### src/rtl/serial_add_sched.sv
// serial_add_sched: round-robin scheduler and LSB-first sequencer for a shared
// bit-serial full adder. Latches the winning requester's operands, walks the
// adder through WIDTH bit cycles, and returns {cout, sum} with the requester
// id over a valid/ready response channel.
module serial_add_sched #(
    parameter int WIDTH = 4,
    parameter int CNT_W = $clog2(WIDTH)
) (
    input  logic             clk,
    input  logic             rst,
    input  logic             req0_valid,
    output logic             req0_ready,
    input  logic [WIDTH-1:0] req0_a,
    input  logic [WIDTH-1:0] req0_b,
    input  logic             req1_valid,
    output logic             req1_ready,
    input  logic [WIDTH-1:0] req1_a,
    input  logic [WIDTH-1:0] req1_b,
    output logic             resp_valid,
    input  logic             resp_ready,
    output logic             resp_id,
    output logic [WIDTH-1:0] resp_sum,
    output logic             resp_cout,
    output logic             busy,
    output logic             fa_a,
    output logic             fa_b,
    output logic             fa_en,
    output logic             fa_clr,
    input  logic             fa_s,
    input  logic             fa_co
);

    typedef enum logic [1:0] {IDLE, RUN, RESP} state_t;

    localparam logic [CNT_W-1:0] LAST_BIT = CNT_W'(WIDTH - 1);

    state_t             state_q, state_d;
    logic               last_grant_q;
    logic               id_q;
    logic [WIDTH-1:0]   opa_q, opb_q, sum_q;
    logic [CNT_W-1:0]   cnt_q;
    logic               cout_q;

    logic               gnt_id;
    logic               accept;
    logic               last_bit;

    // Round-robin grant: a lone requester wins outright, a tie goes to the
    // requester that did not win last time. Gated by rst so every output
    // reads 0 while reset is held, even with a requester waiting.
    always_comb begin
        gnt_id = req1_valid;
        if (req0_valid && req1_valid) gnt_id = ~last_grant_q;
        accept     = (state_q == IDLE) && (req0_valid || req1_valid) && !rst;
        req0_ready = accept && !gnt_id;
        req1_ready = accept && gnt_id;
        last_bit   = (cnt_q == LAST_BIT);
    end

    // Next-state logic and adder/response drive; the adder only sees
    // operand bits while RUN is active, and its carry is cleared on accept.
    always_comb begin
        state_d    = state_q;
        fa_en      = 1'b0;
        fa_a       = 1'b0;
        fa_b       = 1'b0;
        fa_clr     = accept;
        resp_valid = 1'b0;
        unique case (state_q)
            IDLE: if (accept) state_d = RUN;
            RUN: begin
                fa_en = 1'b1;
                fa_a  = opa_q[cnt_q];
                fa_b  = opb_q[cnt_q];
                if (last_bit) state_d = RESP;
            end
            RESP: begin
                resp_valid = 1'b1;
                if (resp_ready) state_d = IDLE;
            end
            default: state_d = IDLE;
        endcase
    end

    assign busy      = (state_q != IDLE);
    assign resp_id   = id_q;
    assign resp_sum  = sum_q;
    assign resp_cout = cout_q;

    // State register; reset abandons any in-flight operation.
    always_ff @(posedge clk or posedge rst) begin
        if (rst) state_q <= IDLE;
        else     state_q <= state_d;
    end

    // Operand capture on accept, then one sum bit per RUN cycle, LSB first.
    always_ff @(posedge clk or posedge rst) begin
        if (rst) begin
            last_grant_q <= 1'b1;
            id_q         <= 1'b0;
            opa_q        <= '0;
            opb_q        <= '0;
            sum_q        <= '0;
            cnt_q        <= '0;
            cout_q       <= 1'b0;
        end else begin
            if (accept) begin
                opa_q        <= gnt_id ? req1_a : req0_a;
                opb_q        <= gnt_id ? req1_b : req0_b;
                id_q         <= gnt_id;
                last_grant_q <= gnt_id;
                cnt_q        <= '0;
                sum_q        <= '0;
            end
            if (state_q == RUN) begin
                sum_q[cnt_q] <= fa_s;
                if (last_bit) cout_q <= fa_co;
                else          cnt_q  <= cnt_q + 1'b1;
            end
        end
    end

endmodule

### config.mk
export PLATFORM = asap7
export DESIGN_NAME = serial_add_sched
export DESIGN_NICKNAME = d
export VERILOG_FILES = /design/src/rtl/serial_add_sched.sv
export SDC_FILE = /design/constraint.sdc
export NUM_CORES = 1
export LEC_CHECK = 0
export ABC_AREA = 1
export BUFFER_PORTS_ARGS = -buffer_cell BUFx2_ASAP7_75t_R
export CORE_ASPECT_RATIO = 0.75
export CORE_UTILIZATION = 58
export CORNER = BC
export CTS_BUF_LIST = BUFx16f_ASAP7_75t_R
export CTS_CLUSTER_DIAMETER = 50
export DETAILED_ROUTE_END_ITERATION = 6
export PLACE_DENSITY_LB_ADDON = 0.05
export SYNTH_ARGS = -nofsm -noshare
export SYNTH_HDL_FRONTEND = slang
export SYNTH_SLANG_ARGS = --single-unit
### constraint.sdc
# times in ps, capacitances in fF
create_clock -name clk -period 440 [get_ports clk]
set_clock_uncertainty 5 [all_clocks]
set_input_delay 88 -clock clk [delete_from_list [all_inputs] [get_ports clk]]
set_output_delay 88 -clock clk [all_outputs]
set_load 5 [all_outputs]
## Word-level counts from Yosys, hierarchy flattened

Index checks and enable logic that the tools add are counted.

- Output and inout bits: 14
- Memories: 0
- Register bits: 19
- RAM bits: 0
- Latch bits: 0
- Bits in read-only memories: 0
- Logic and storage cells: 54

- Multiplexer cells: 23
- Divide/modulo/power cells: 0
- Reductions and logical operators: 13
- Add/subtract/negate cells: 1
- Bitwise logic cells: 1
- Multipliers: 0
- Magnitude comparators: 2
- Equality and inequality tests: 6
- Shifts and indexed selects: 0

Operator list:

| kind | number |
|---|---|
| $mux W4 | 4 |
| $mux W2 | 6 |
| $mux W1 | 8 |
| $logic_and A1 B1 Y1 | 6 |
| $ne A2 B2 Y1 const B | 3 |
| $pmux W2 S3 | 1 |
| $bmux W1 S2 | 2 |
| $bwmux W4 | 1 |
| $eq A2 B2 Y1 const B | 2 |
| $lt A2 B3 Y1 const B | 1 |
| $reduce_and A3 Y1 | 1 |
| $add A2 B1 Y2 const B | 1 |
| $demux W1 S2 | 1 |
| $eq A2 B1 Y1 const B | 1 |
| $ge A2 B1 Y1 const B | 1 |
| $logic_not A1 Y1 | 2 |
| $logic_not A2 Y1 | 1 |
| $reduce_and A2 Y1 | 1 |
| $reduce_bool A2 Y1 | 1 |
| $logic_or A1 B1 Y1 | 1 |
| $not A1 Y1 | 1 |

## Depth between registers and ports, before layout

Gate-level depths: netlist of run 1.

- Depth in word-level cells: 6
- Gate-level depth with buffers: 6

## Worst setup path after synthesis of run 1

OpenSTA, ideal clock, no wires.

- Path kind: input port to output port
- Start: input rst
- End: output req1_ready
- Stages: 5
- Setup slack: 123.7 ps
- Data arrival time: 223.3 ps
- Cell sequence: INVx1 -> OAI21x1 -> NOR2x2 -> NAND2x1 -> INVx1

- Cells in the longest elaborated chain, start to end: 3

Ends and longest elaborated chain:

| item | line | text |
|---|---|---|
| start, declared | 10 | `input logic rst,` |
| $logic_not A1 Y1 (no source line) | -- |  |
| $logic_and A1 B1 Y1 | 54 | `accept = (state_q == IDLE) && (req0_valid \|\| req1_valid) && !rst;` |
| $logic_and A1 B1 Y1 | 56 | `req1_ready = accept && gnt_id;` |
| end, declared | 16 | `output logic req1_ready,` |

No other way between the ends.

## Worst setup path in the final report of run 1

Same ends and word-level chain as after synthesis.

==> results.cfg, run 1 <==
[timing]
rsz0062_at_grt = false
setup-violations-final = 0
tns_ps = 0
worst_pin_slew_ps = 100
maxSlewHeadroom = 0.687
setup_ws_ps = 98.6
fmax_ghz = 2.93
hold_viol = 0
period_minus_slack_ps = 341
slew_violations = 0
finalCritPeriodShare = 0.776
hold_ws_ps = 33.8

[drt]
wirelength_um = 343
m3_length_um = 166
m4_length_um = 32
routedWlPerCell_um = 1.38
first_pass_iters = 2
viasPerCell = 5.67
wl_m2_um = 120
vias = 1406
drc_errors = 0
drtAntennaViolNets = 0
drtIter0Drc = 15

[clock_tree]
htree_levels = 1
clockRootBuffer = BUFx16f
cts_buffers = 3
cts_sinks = 19
insertion_delay_ps = 29
cts_setup_buffers = 0
cts_buffer_depth = 2
clk_pin_slew_worst_paths_ps = 9
post_cts_resized = 0
cts_tree = done
hold_buffers = 0

[power_and_ir_drop]
leakagePower_uw = 0.0116
pwr_density_cell_mw_per_mm2 = 20300
p_total_uw = 503
ir_drop_mv = 5.11

[die]
die_h_um = 7.05
design.die.area_um2 = 61.5
io_pins = 37
die_w_um = 8.73
start_util = 0.605
core_area_um2 = 32.5
fp-row-count = 18

[synthesis]
yosys_warnings = 1
syn-cell-area_um2 = 19.7
avgSynthCellArea_um2 = 0.125
synth_comb_area_leader = simple AND/OR/NAND/NOR gates
synth_ff_type = DFFASRHQNx1
postSynthCellCount = 157
synth-async-reset-ratio = 1.00
yosysSeqAreaShare = 0.366
synth-simple-area-share = 0.261
synth_cell_types = 23
ys_ff_latch = 19
synthAdderAreaFrac = 0
synth-compound-area-share = 0.256
synth_xor_area_frac = 0

[global_routing]
grt_pass1_wl_um = 599
overflow = 0
grt_max_degree = 21
track_usage = 0.0738
grt_pass1_vias = 1415

[critical_path]
cp_max_fo = 20
startpoint_type = input port
worst_ep_required_time_ps = 347
rrSetupSlack_ps = 259
end_kind = output pin
r2r_cells = 5
crit_type = input port to output pin
critPathArrivalTime_ps = 248

[place]
dp_slack_ps = 99.6
gp_congestion = 0.486
portBuffers = 36
place_hpwl_um = 285

[layout]
final_cell_mix = 36 x BUFx2, 34 x INVx1, 23 x NAND2x1, 22 x OAI21x1
syn_to_final_growth_pct = 25.5
final_common_cell = BUFx2
fin_util = 0.760
diodes = 0
nets = 236
drive_gt1_frac = 0.241

[worst_hold_path]
hold_path_class = flop to flop
min_path_cells = 1

[flow_run]
drv_cap = 0

[outcome]
outcome = finished clean
## routing by layer
| layer | up-vias | global-route usage | share of wire |
|---|---|---|---|
| M7 | - | 0 | 0 |
| M6 | 0 | 0 | 0 |
| M5 | 0 | 0.0299 | 0.070 |
| M4 | 31 | 0.0298 | 0.093 |
| M3 | 77 | 0.148 | 0.48 |
| M2 | 728 | 0.154 | 0.35 |
| M1 | 570 | - | - |
## Yosys cell counts (2+ instances only)
cell | count | share of area
NAND3x1 | 2 | 0.016
NAND2x1 | 23 | 0.10
INVx1 | 34 | 0.075
AOI21x1 | 14 | 0.083
NAND2x2 | 3 | 0.022
NOR2x2 | 2 | 0.015
NOR2x1 | 18 | 0.080
AO21x1 | 7 | 0.031
OAI21x1 | 22 | 0.13
DFFASRHQNx1 | 19 | 0.37
## state kept, by name, indices dropped and copies added, names as in the netlist
register	flops
last_grant_q	1
state_q	2
resp_cout	1
resp_sum	4
opa_q	4
resp_id	1
cnt_q	2
opb_q	4
## metrics by stage
| step | instances | cell area (µm²) |
|---|---|---|
| 2_1_floorplan | 175 | 20.5 |
| 3_3_place_gp | 244 | 23.7 |
| 3_5_place_dp | 244 | 23.7 |
| 4_1_cts | 248 | 24.7 |
| 5_1_grt | 248 | 24.7 |
| 6_report | 248 | 24.7 |
## where the power goes
group | internal [µW] | switching [µW] | leakage, µW
clock | 63.6 | 27.6 | 0.00104
sequential | 109 | 38.5 | 0.00214
combinational | 94.2 | 170 | 0.00846
total | 267 | 236 | 0.0116
## final timing paths
path / from / to
max: rst / req1_ready
min reg2reg: resp_id / resp_id
min in group asynchronous: rst / opa_q[1]
min: resp_id / resp_id
max in group asynchronous: rst / last_grant_q
max reg2reg: state_q[0] / last_grant_q
## final cells by class
cell class                      instances  area, µm²
Fill cell                             169       7.81
Tap cell                               36       1.05
Clock inverter                          1     0.0875
Tie cell                               19      0.831
Clock buffer                            3      0.962
Timing Repair Buffer                   37       2.71
Multi-Input combinational cell         97       10.2
Inverter                               36       1.69
Sequential cell                        19       7.20
## kinds of logic (layout without fill, tap and decap cells)
group                  after synthesis  after routing
AO/OA/AOI/OAI                       45             45
buffers and inverters               40             77
flip-flops                          19             19
other                                1             19
AND/OR/NAND/NOR                     52             52
## critical path, stage by stage
cell and delay, ps:
BUFx2 13, INVx1 6, BUFx3 29, OAI21x1 18
NOR2x2 37, NAND2x1 23, INVx1 10, BUFx2 20
No activity file was read; power rests on OpenSTA's default activity.
==> inputs of run 2 (changes only) <==
- CORE_UTILIZATION: 58 -> 49
- clock period: 440 -> 290 ps (I/O delays scaled with it)
==> results.cfg, run 2 (synthesis gave the netlist of run 1 again) <==
[critical_path]
r2r_end = opb_q[2]
rrSetupSlack_ps = 105
startpoint_type = flop
r2r-start = state_q[0]
worst_ep_required_time_ps = 227
end_kind = output pin
r2r_cells = 6
crit_start = cnt_q[0]
crit_path_end = fa_a
crit_type = flop to output pin
cp_max_fo = 8
critPathArrivalTime_ps = 185

[power_and_ir_drop]
p_switching_uw = 358
leakagePower_uw = 0.0119
pwr_density_cell_mw_per_mm2 = 30500
p_seq_frac = 0.280
ir_drop_mv = 6.96
power_frac_clock = 0.175
intPower_uw = 409
swShare = 0.467
p_comb_frac = 0.545

[flow_run]
drv_cap = 0

[layout]
drive_gt1_frac = 0.250
syn_to_final_growth_pct = 27.7
nets = 240
layout.cells.non_filler = 256
fin_util = 0.639
diodes = 0
final_cell_area_um2 = 25.2
final_cell_mix = 36 x BUFx2, 35 x INVx1, 23 x NAND2x1, 22 x OAI21x1
final_common_cell = BUFx2

[global_routing]
grt_max_degree = 20
overflow = 0
grt_pass1_wl_um = 601
grt_pass1_vias = 1445
track_usage = 0.0661

[clock_tree]
cts_buffers = 3
post_cts_resized = 0
cts_buffer_depth = 2
htree_levels = 1
clk_pin_slew_worst_paths_ps = 8
insertion_delay_ps = 28
cts_setup_buffers = 0
cts_tree = done
hold_buffers = 0
cts_sinks = 19
clockRootBuffer = BUFx16f

[die]
fp-row-count = 20
start_util = 0.500
design.die.area_um2 = 69.8
core_area_um2 = 39.4
io_pins = 37
die_w_um = 9.32
die_h_um = 7.49

[place]
place_hpwl_um = 294
dp_slack_ps = 62.6
placed_cells = 252
dpl_cell_area_um2 = 24.1
gp_congestion = 0.508
portBuffers = 36

[drt]
viasPerCell = 5.68
wirelength_um = 357
drtIter0Drc = 32
drc_errors = 0
drtAntennaViolNets = 0
vias = 1454
first_pass_iters = 3
routedWlPerCell_um = 1.39

[timing]
tns_ps = 0
slew_violations = 0
rsz0062_at_grt = false
setup_ws_ps = 42.1
setup-violations-final = 0
period_minus_slack_ps = 248
fmax_ghz = 4.03
hold_viol = 0
finalCritPeriodShare = 0.855
maxSlewHeadroom = 0.695
worst_pin_slew_ps = 97.6

[outcome]
outcome = finished clean

[worst_hold_path]
hold_path_class = flop to flop
-- run 2: cell count changes in the layout (fill, tap and decap cells not counted) --
| cell | previous run | this run |
|---|---|---|
| BUFx3 | 1 | 5 |
| INVx1 | 34 | 35 |
| INVx4 | 1 | 0 |
-- run 2: stage by stage --
| step | hold slack, ps | power (µW) |
|---|---|---|
| global placement | 33.4 | 632 |
| global route | 35.2 | 791 |
| finish | 33.8 | 767 |
| floorplan | 32.1 | 567 |
| detailed placement | 33.6 | 635 |
| CTS | 33.9 | 771 |
-- run 2: worst min path at each step --
stage                 start       to  slack [ps]  cells past startpoint
floorplan           resp_id  resp_id          32                      1
global placement    resp_id  resp_id          33                      1
detailed placement  resp_id  resp_id          34                      1
CTS                 resp_id  resp_id          34                      1
global route        resp_id  resp_id          35                      1
finish              resp_id  resp_id          34                      1
-- run 2: area by class of cell --
| cell class | instances | area (µm²) |
|---|---|---|
| fill | 236 | 14.2 |
| multi-input combinational | 97 | 10.2 |
| sequential | 19 | 7.20 |
| timing repair buffer | 41 | 3.06 |
| inverter | 36 | 1.69 |
| tap | 40 | 1.17 |
| clock buffer | 3 | 0.962 |
| tie | 19 | 0.831 |
| clock inverter | 1 | 0.0437 |
-- run 2: power groups by stage --
stage               Clock [µW]  Sequential, µW  Combinational (µW)
floorplan                    0             199                 368
global placement             0             215                 416
detailed placement           0             216                 419
CTS                        135             215                 421
global route               137             218                 436
finish                     134             215                 418
-- run 2: per-layer routing --
| layer | vias to the layer above | routed length [µm] | GRT usage |
|---|---|---|---|
| M4 | 35 | 24 | 0.0281 |
| M6 | 0 | 0 | 0 |
| M1 | 578 | - | - |
| M7 | - | 0 | 0 |
| M2 | 780 | 144 | 0.150 |
| M3 | 61 | 166 | 0.122 |
| M5 | 0 | 21 | 0.0263 |
-- run 2: critical path, cell delays in order (launching register included) --
cell         delay [ps]
DFFASRHQNx1          37
BUFx3                22
INVx1                34
NOR2x1               15
OAI21x1              12
AOI21x1              11
BUFx2                22
==> inputs of run 3 (changes only) <==
- ABC_CLOCK_PERIOD_IN_PS: default -> 290
- CORE_UTILIZATION: 49 -> 30
==> results.cfg, run 3 (synthesis gave the netlist of run 1 again) <==
[power_and_ir_drop]
pwr_density_cell_mw_per_mm2 = 30300
leakagePower_uw = 0.0120
ir_drop_mv = 7.21

[drt]
routedWlPerCell_um = 1.45
wirelength_um = 387
m4_length_um = 26
wl_m2_um = 162
m3_length_um = 173
viasPerCell = 5.47
drc_errors = 0
drtAntennaViolNets = 0
drtIter0Drc = 5
first_pass_iters = 3
vias = 1460

[flow_run]
drv_cap = 0

[critical_path]
cp_max_fo = 10
worst-path-buf-inv = 3
end_kind = output pin
cp_slowest_cell = DFFASRHQNx1
worst_ep_required_time_ps = 227
path_cells = AND2x6, INVx8, NOR2x2, NAND2x1, INVx1, BUFx2
crit_family = simple AND/OR/NAND/NOR gates
startpoint_type = flop
cpPeakStageDelay_ps = 57
crit_type = flop to output pin
critPathArrivalTime_ps = 182

[clock_tree]
cts_setup_buffers = 0
post_cts_resized = 0
cts_buffers = 3
htree_levels = 1
cts_sinks = 19
clockRootBuffer = BUFx16f
clk_pin_slew_worst_paths_ps = 9
insertion_delay_ps = 29
cts_tree = done
hold_buffers = 0
cts_buffer_depth = 2

[timing]
tns_ps = 0
finalCritPeriodShare = 0.844
worst_pin_slew_ps = 73.4
period_minus_slack_ps = 245
setup-violations-final = 0
slew_violations = 0
maxSlewHeadroom = 0.771
rsz0062_at_grt = false
setup_ws_ps = 45.2
fmax_ghz = 4.08
hold_viol = 0

[global_routing]
grt_max_degree = 20
track_usage = 0.0503
grt_pass1_wl_um = 645
overflow = 0
grt_pass1_vias = 1462

[place]
portBuffers = 36
place_hpwl_um = 324
dp_slack_ps = 61.9
gp_congestion = 0.512

[layout]
nets = 241
drive_gt1_frac = 0.258
diodes = 0
final_cell_mix = 36 x BUFx2, 34 x INVx1, 23 x NAND2x1, 22 x OAI21x1
fin_util = 0.408
syn_to_final_growth_pct = 29.8
final_common_cell = BUFx2

[die]
design.die.area_um2 = 102
io_pins = 37
fp-row-count = 25
start_util = 0.314
die_w_um = 11.4
core_area_um2 = 62.7
die_h_um = 9.02

[outcome]
outcome = finished clean

[worst_hold_path]
hold_path_class = flop to flop
==> run 3: changes by cell type in the layout (fill, tap and decap cells not counted), sizes merged <==
| cell | before | now |
|---|---|---|
| BUF | 44 | 45 |
==> run 3: final cells by class <==
type | count | area (µm²)
fill | 351 | 37.1
multi-input combinational | 97 | 10.2
sequential | 19 | 7.20
tie | 19 | 0.831
clock buffer | 3 | 0.962
tap | 50 | 1.46
timing repair buffer | 42 | 3.15
inverter | 36 | 1.69
clock inverter | 1 | 0.0875
==> run 3: worst paths after layout <==
kind                             from      endpoint  slack, ps  cells past startpoint
max                        state_q[0]    req1_ready         45                      6
min                           resp_id       resp_id         34                      1
max reg2reg                state_q[0]      opb_q[1]        106                      6
min reg2reg                   resp_id       resp_id         34                      1
max in group asynchronous         rst  last_grant_q        199                      3
min in group asynchronous         rst       resp_id         52                      3
==> run 3: layer usage <==
layer | share of wire | global-route usage
M2 | 0.42 | 0.117
M3 | 0.45 | 0.0923
M4 | 0.067 | 0.0214
M5 | 0.065 | 0.0157
M6 | 0 | 0
M7 | 0 | 0
==> run 3: metrics by stage <==
step / total power (µW) / cell area (µm²) / instances / hold WS, ps
global route: 805 / 25.6 / 267 / 35.6
finish: 775 / 25.6 / 267 / 34.2
CTS: 783 / 25.6 / 267 / 34.4
detailed placement: 641 / 24.5 / 263 / 34.1
global placement: 640 / 24.5 / 263 / 33.3
floorplan: 567 / 20.5 / 175 / 32.1
==> run 3: power by group <==
part | internal (µW) | switching [µW] | leakage (µW)
clock network | 96.6 | 43.1 | 0.00104
logic | 151 | 273 | 0.00880
registers | 165 | 45.7 | 0.00214
total | 413 | 362 | 0.0120
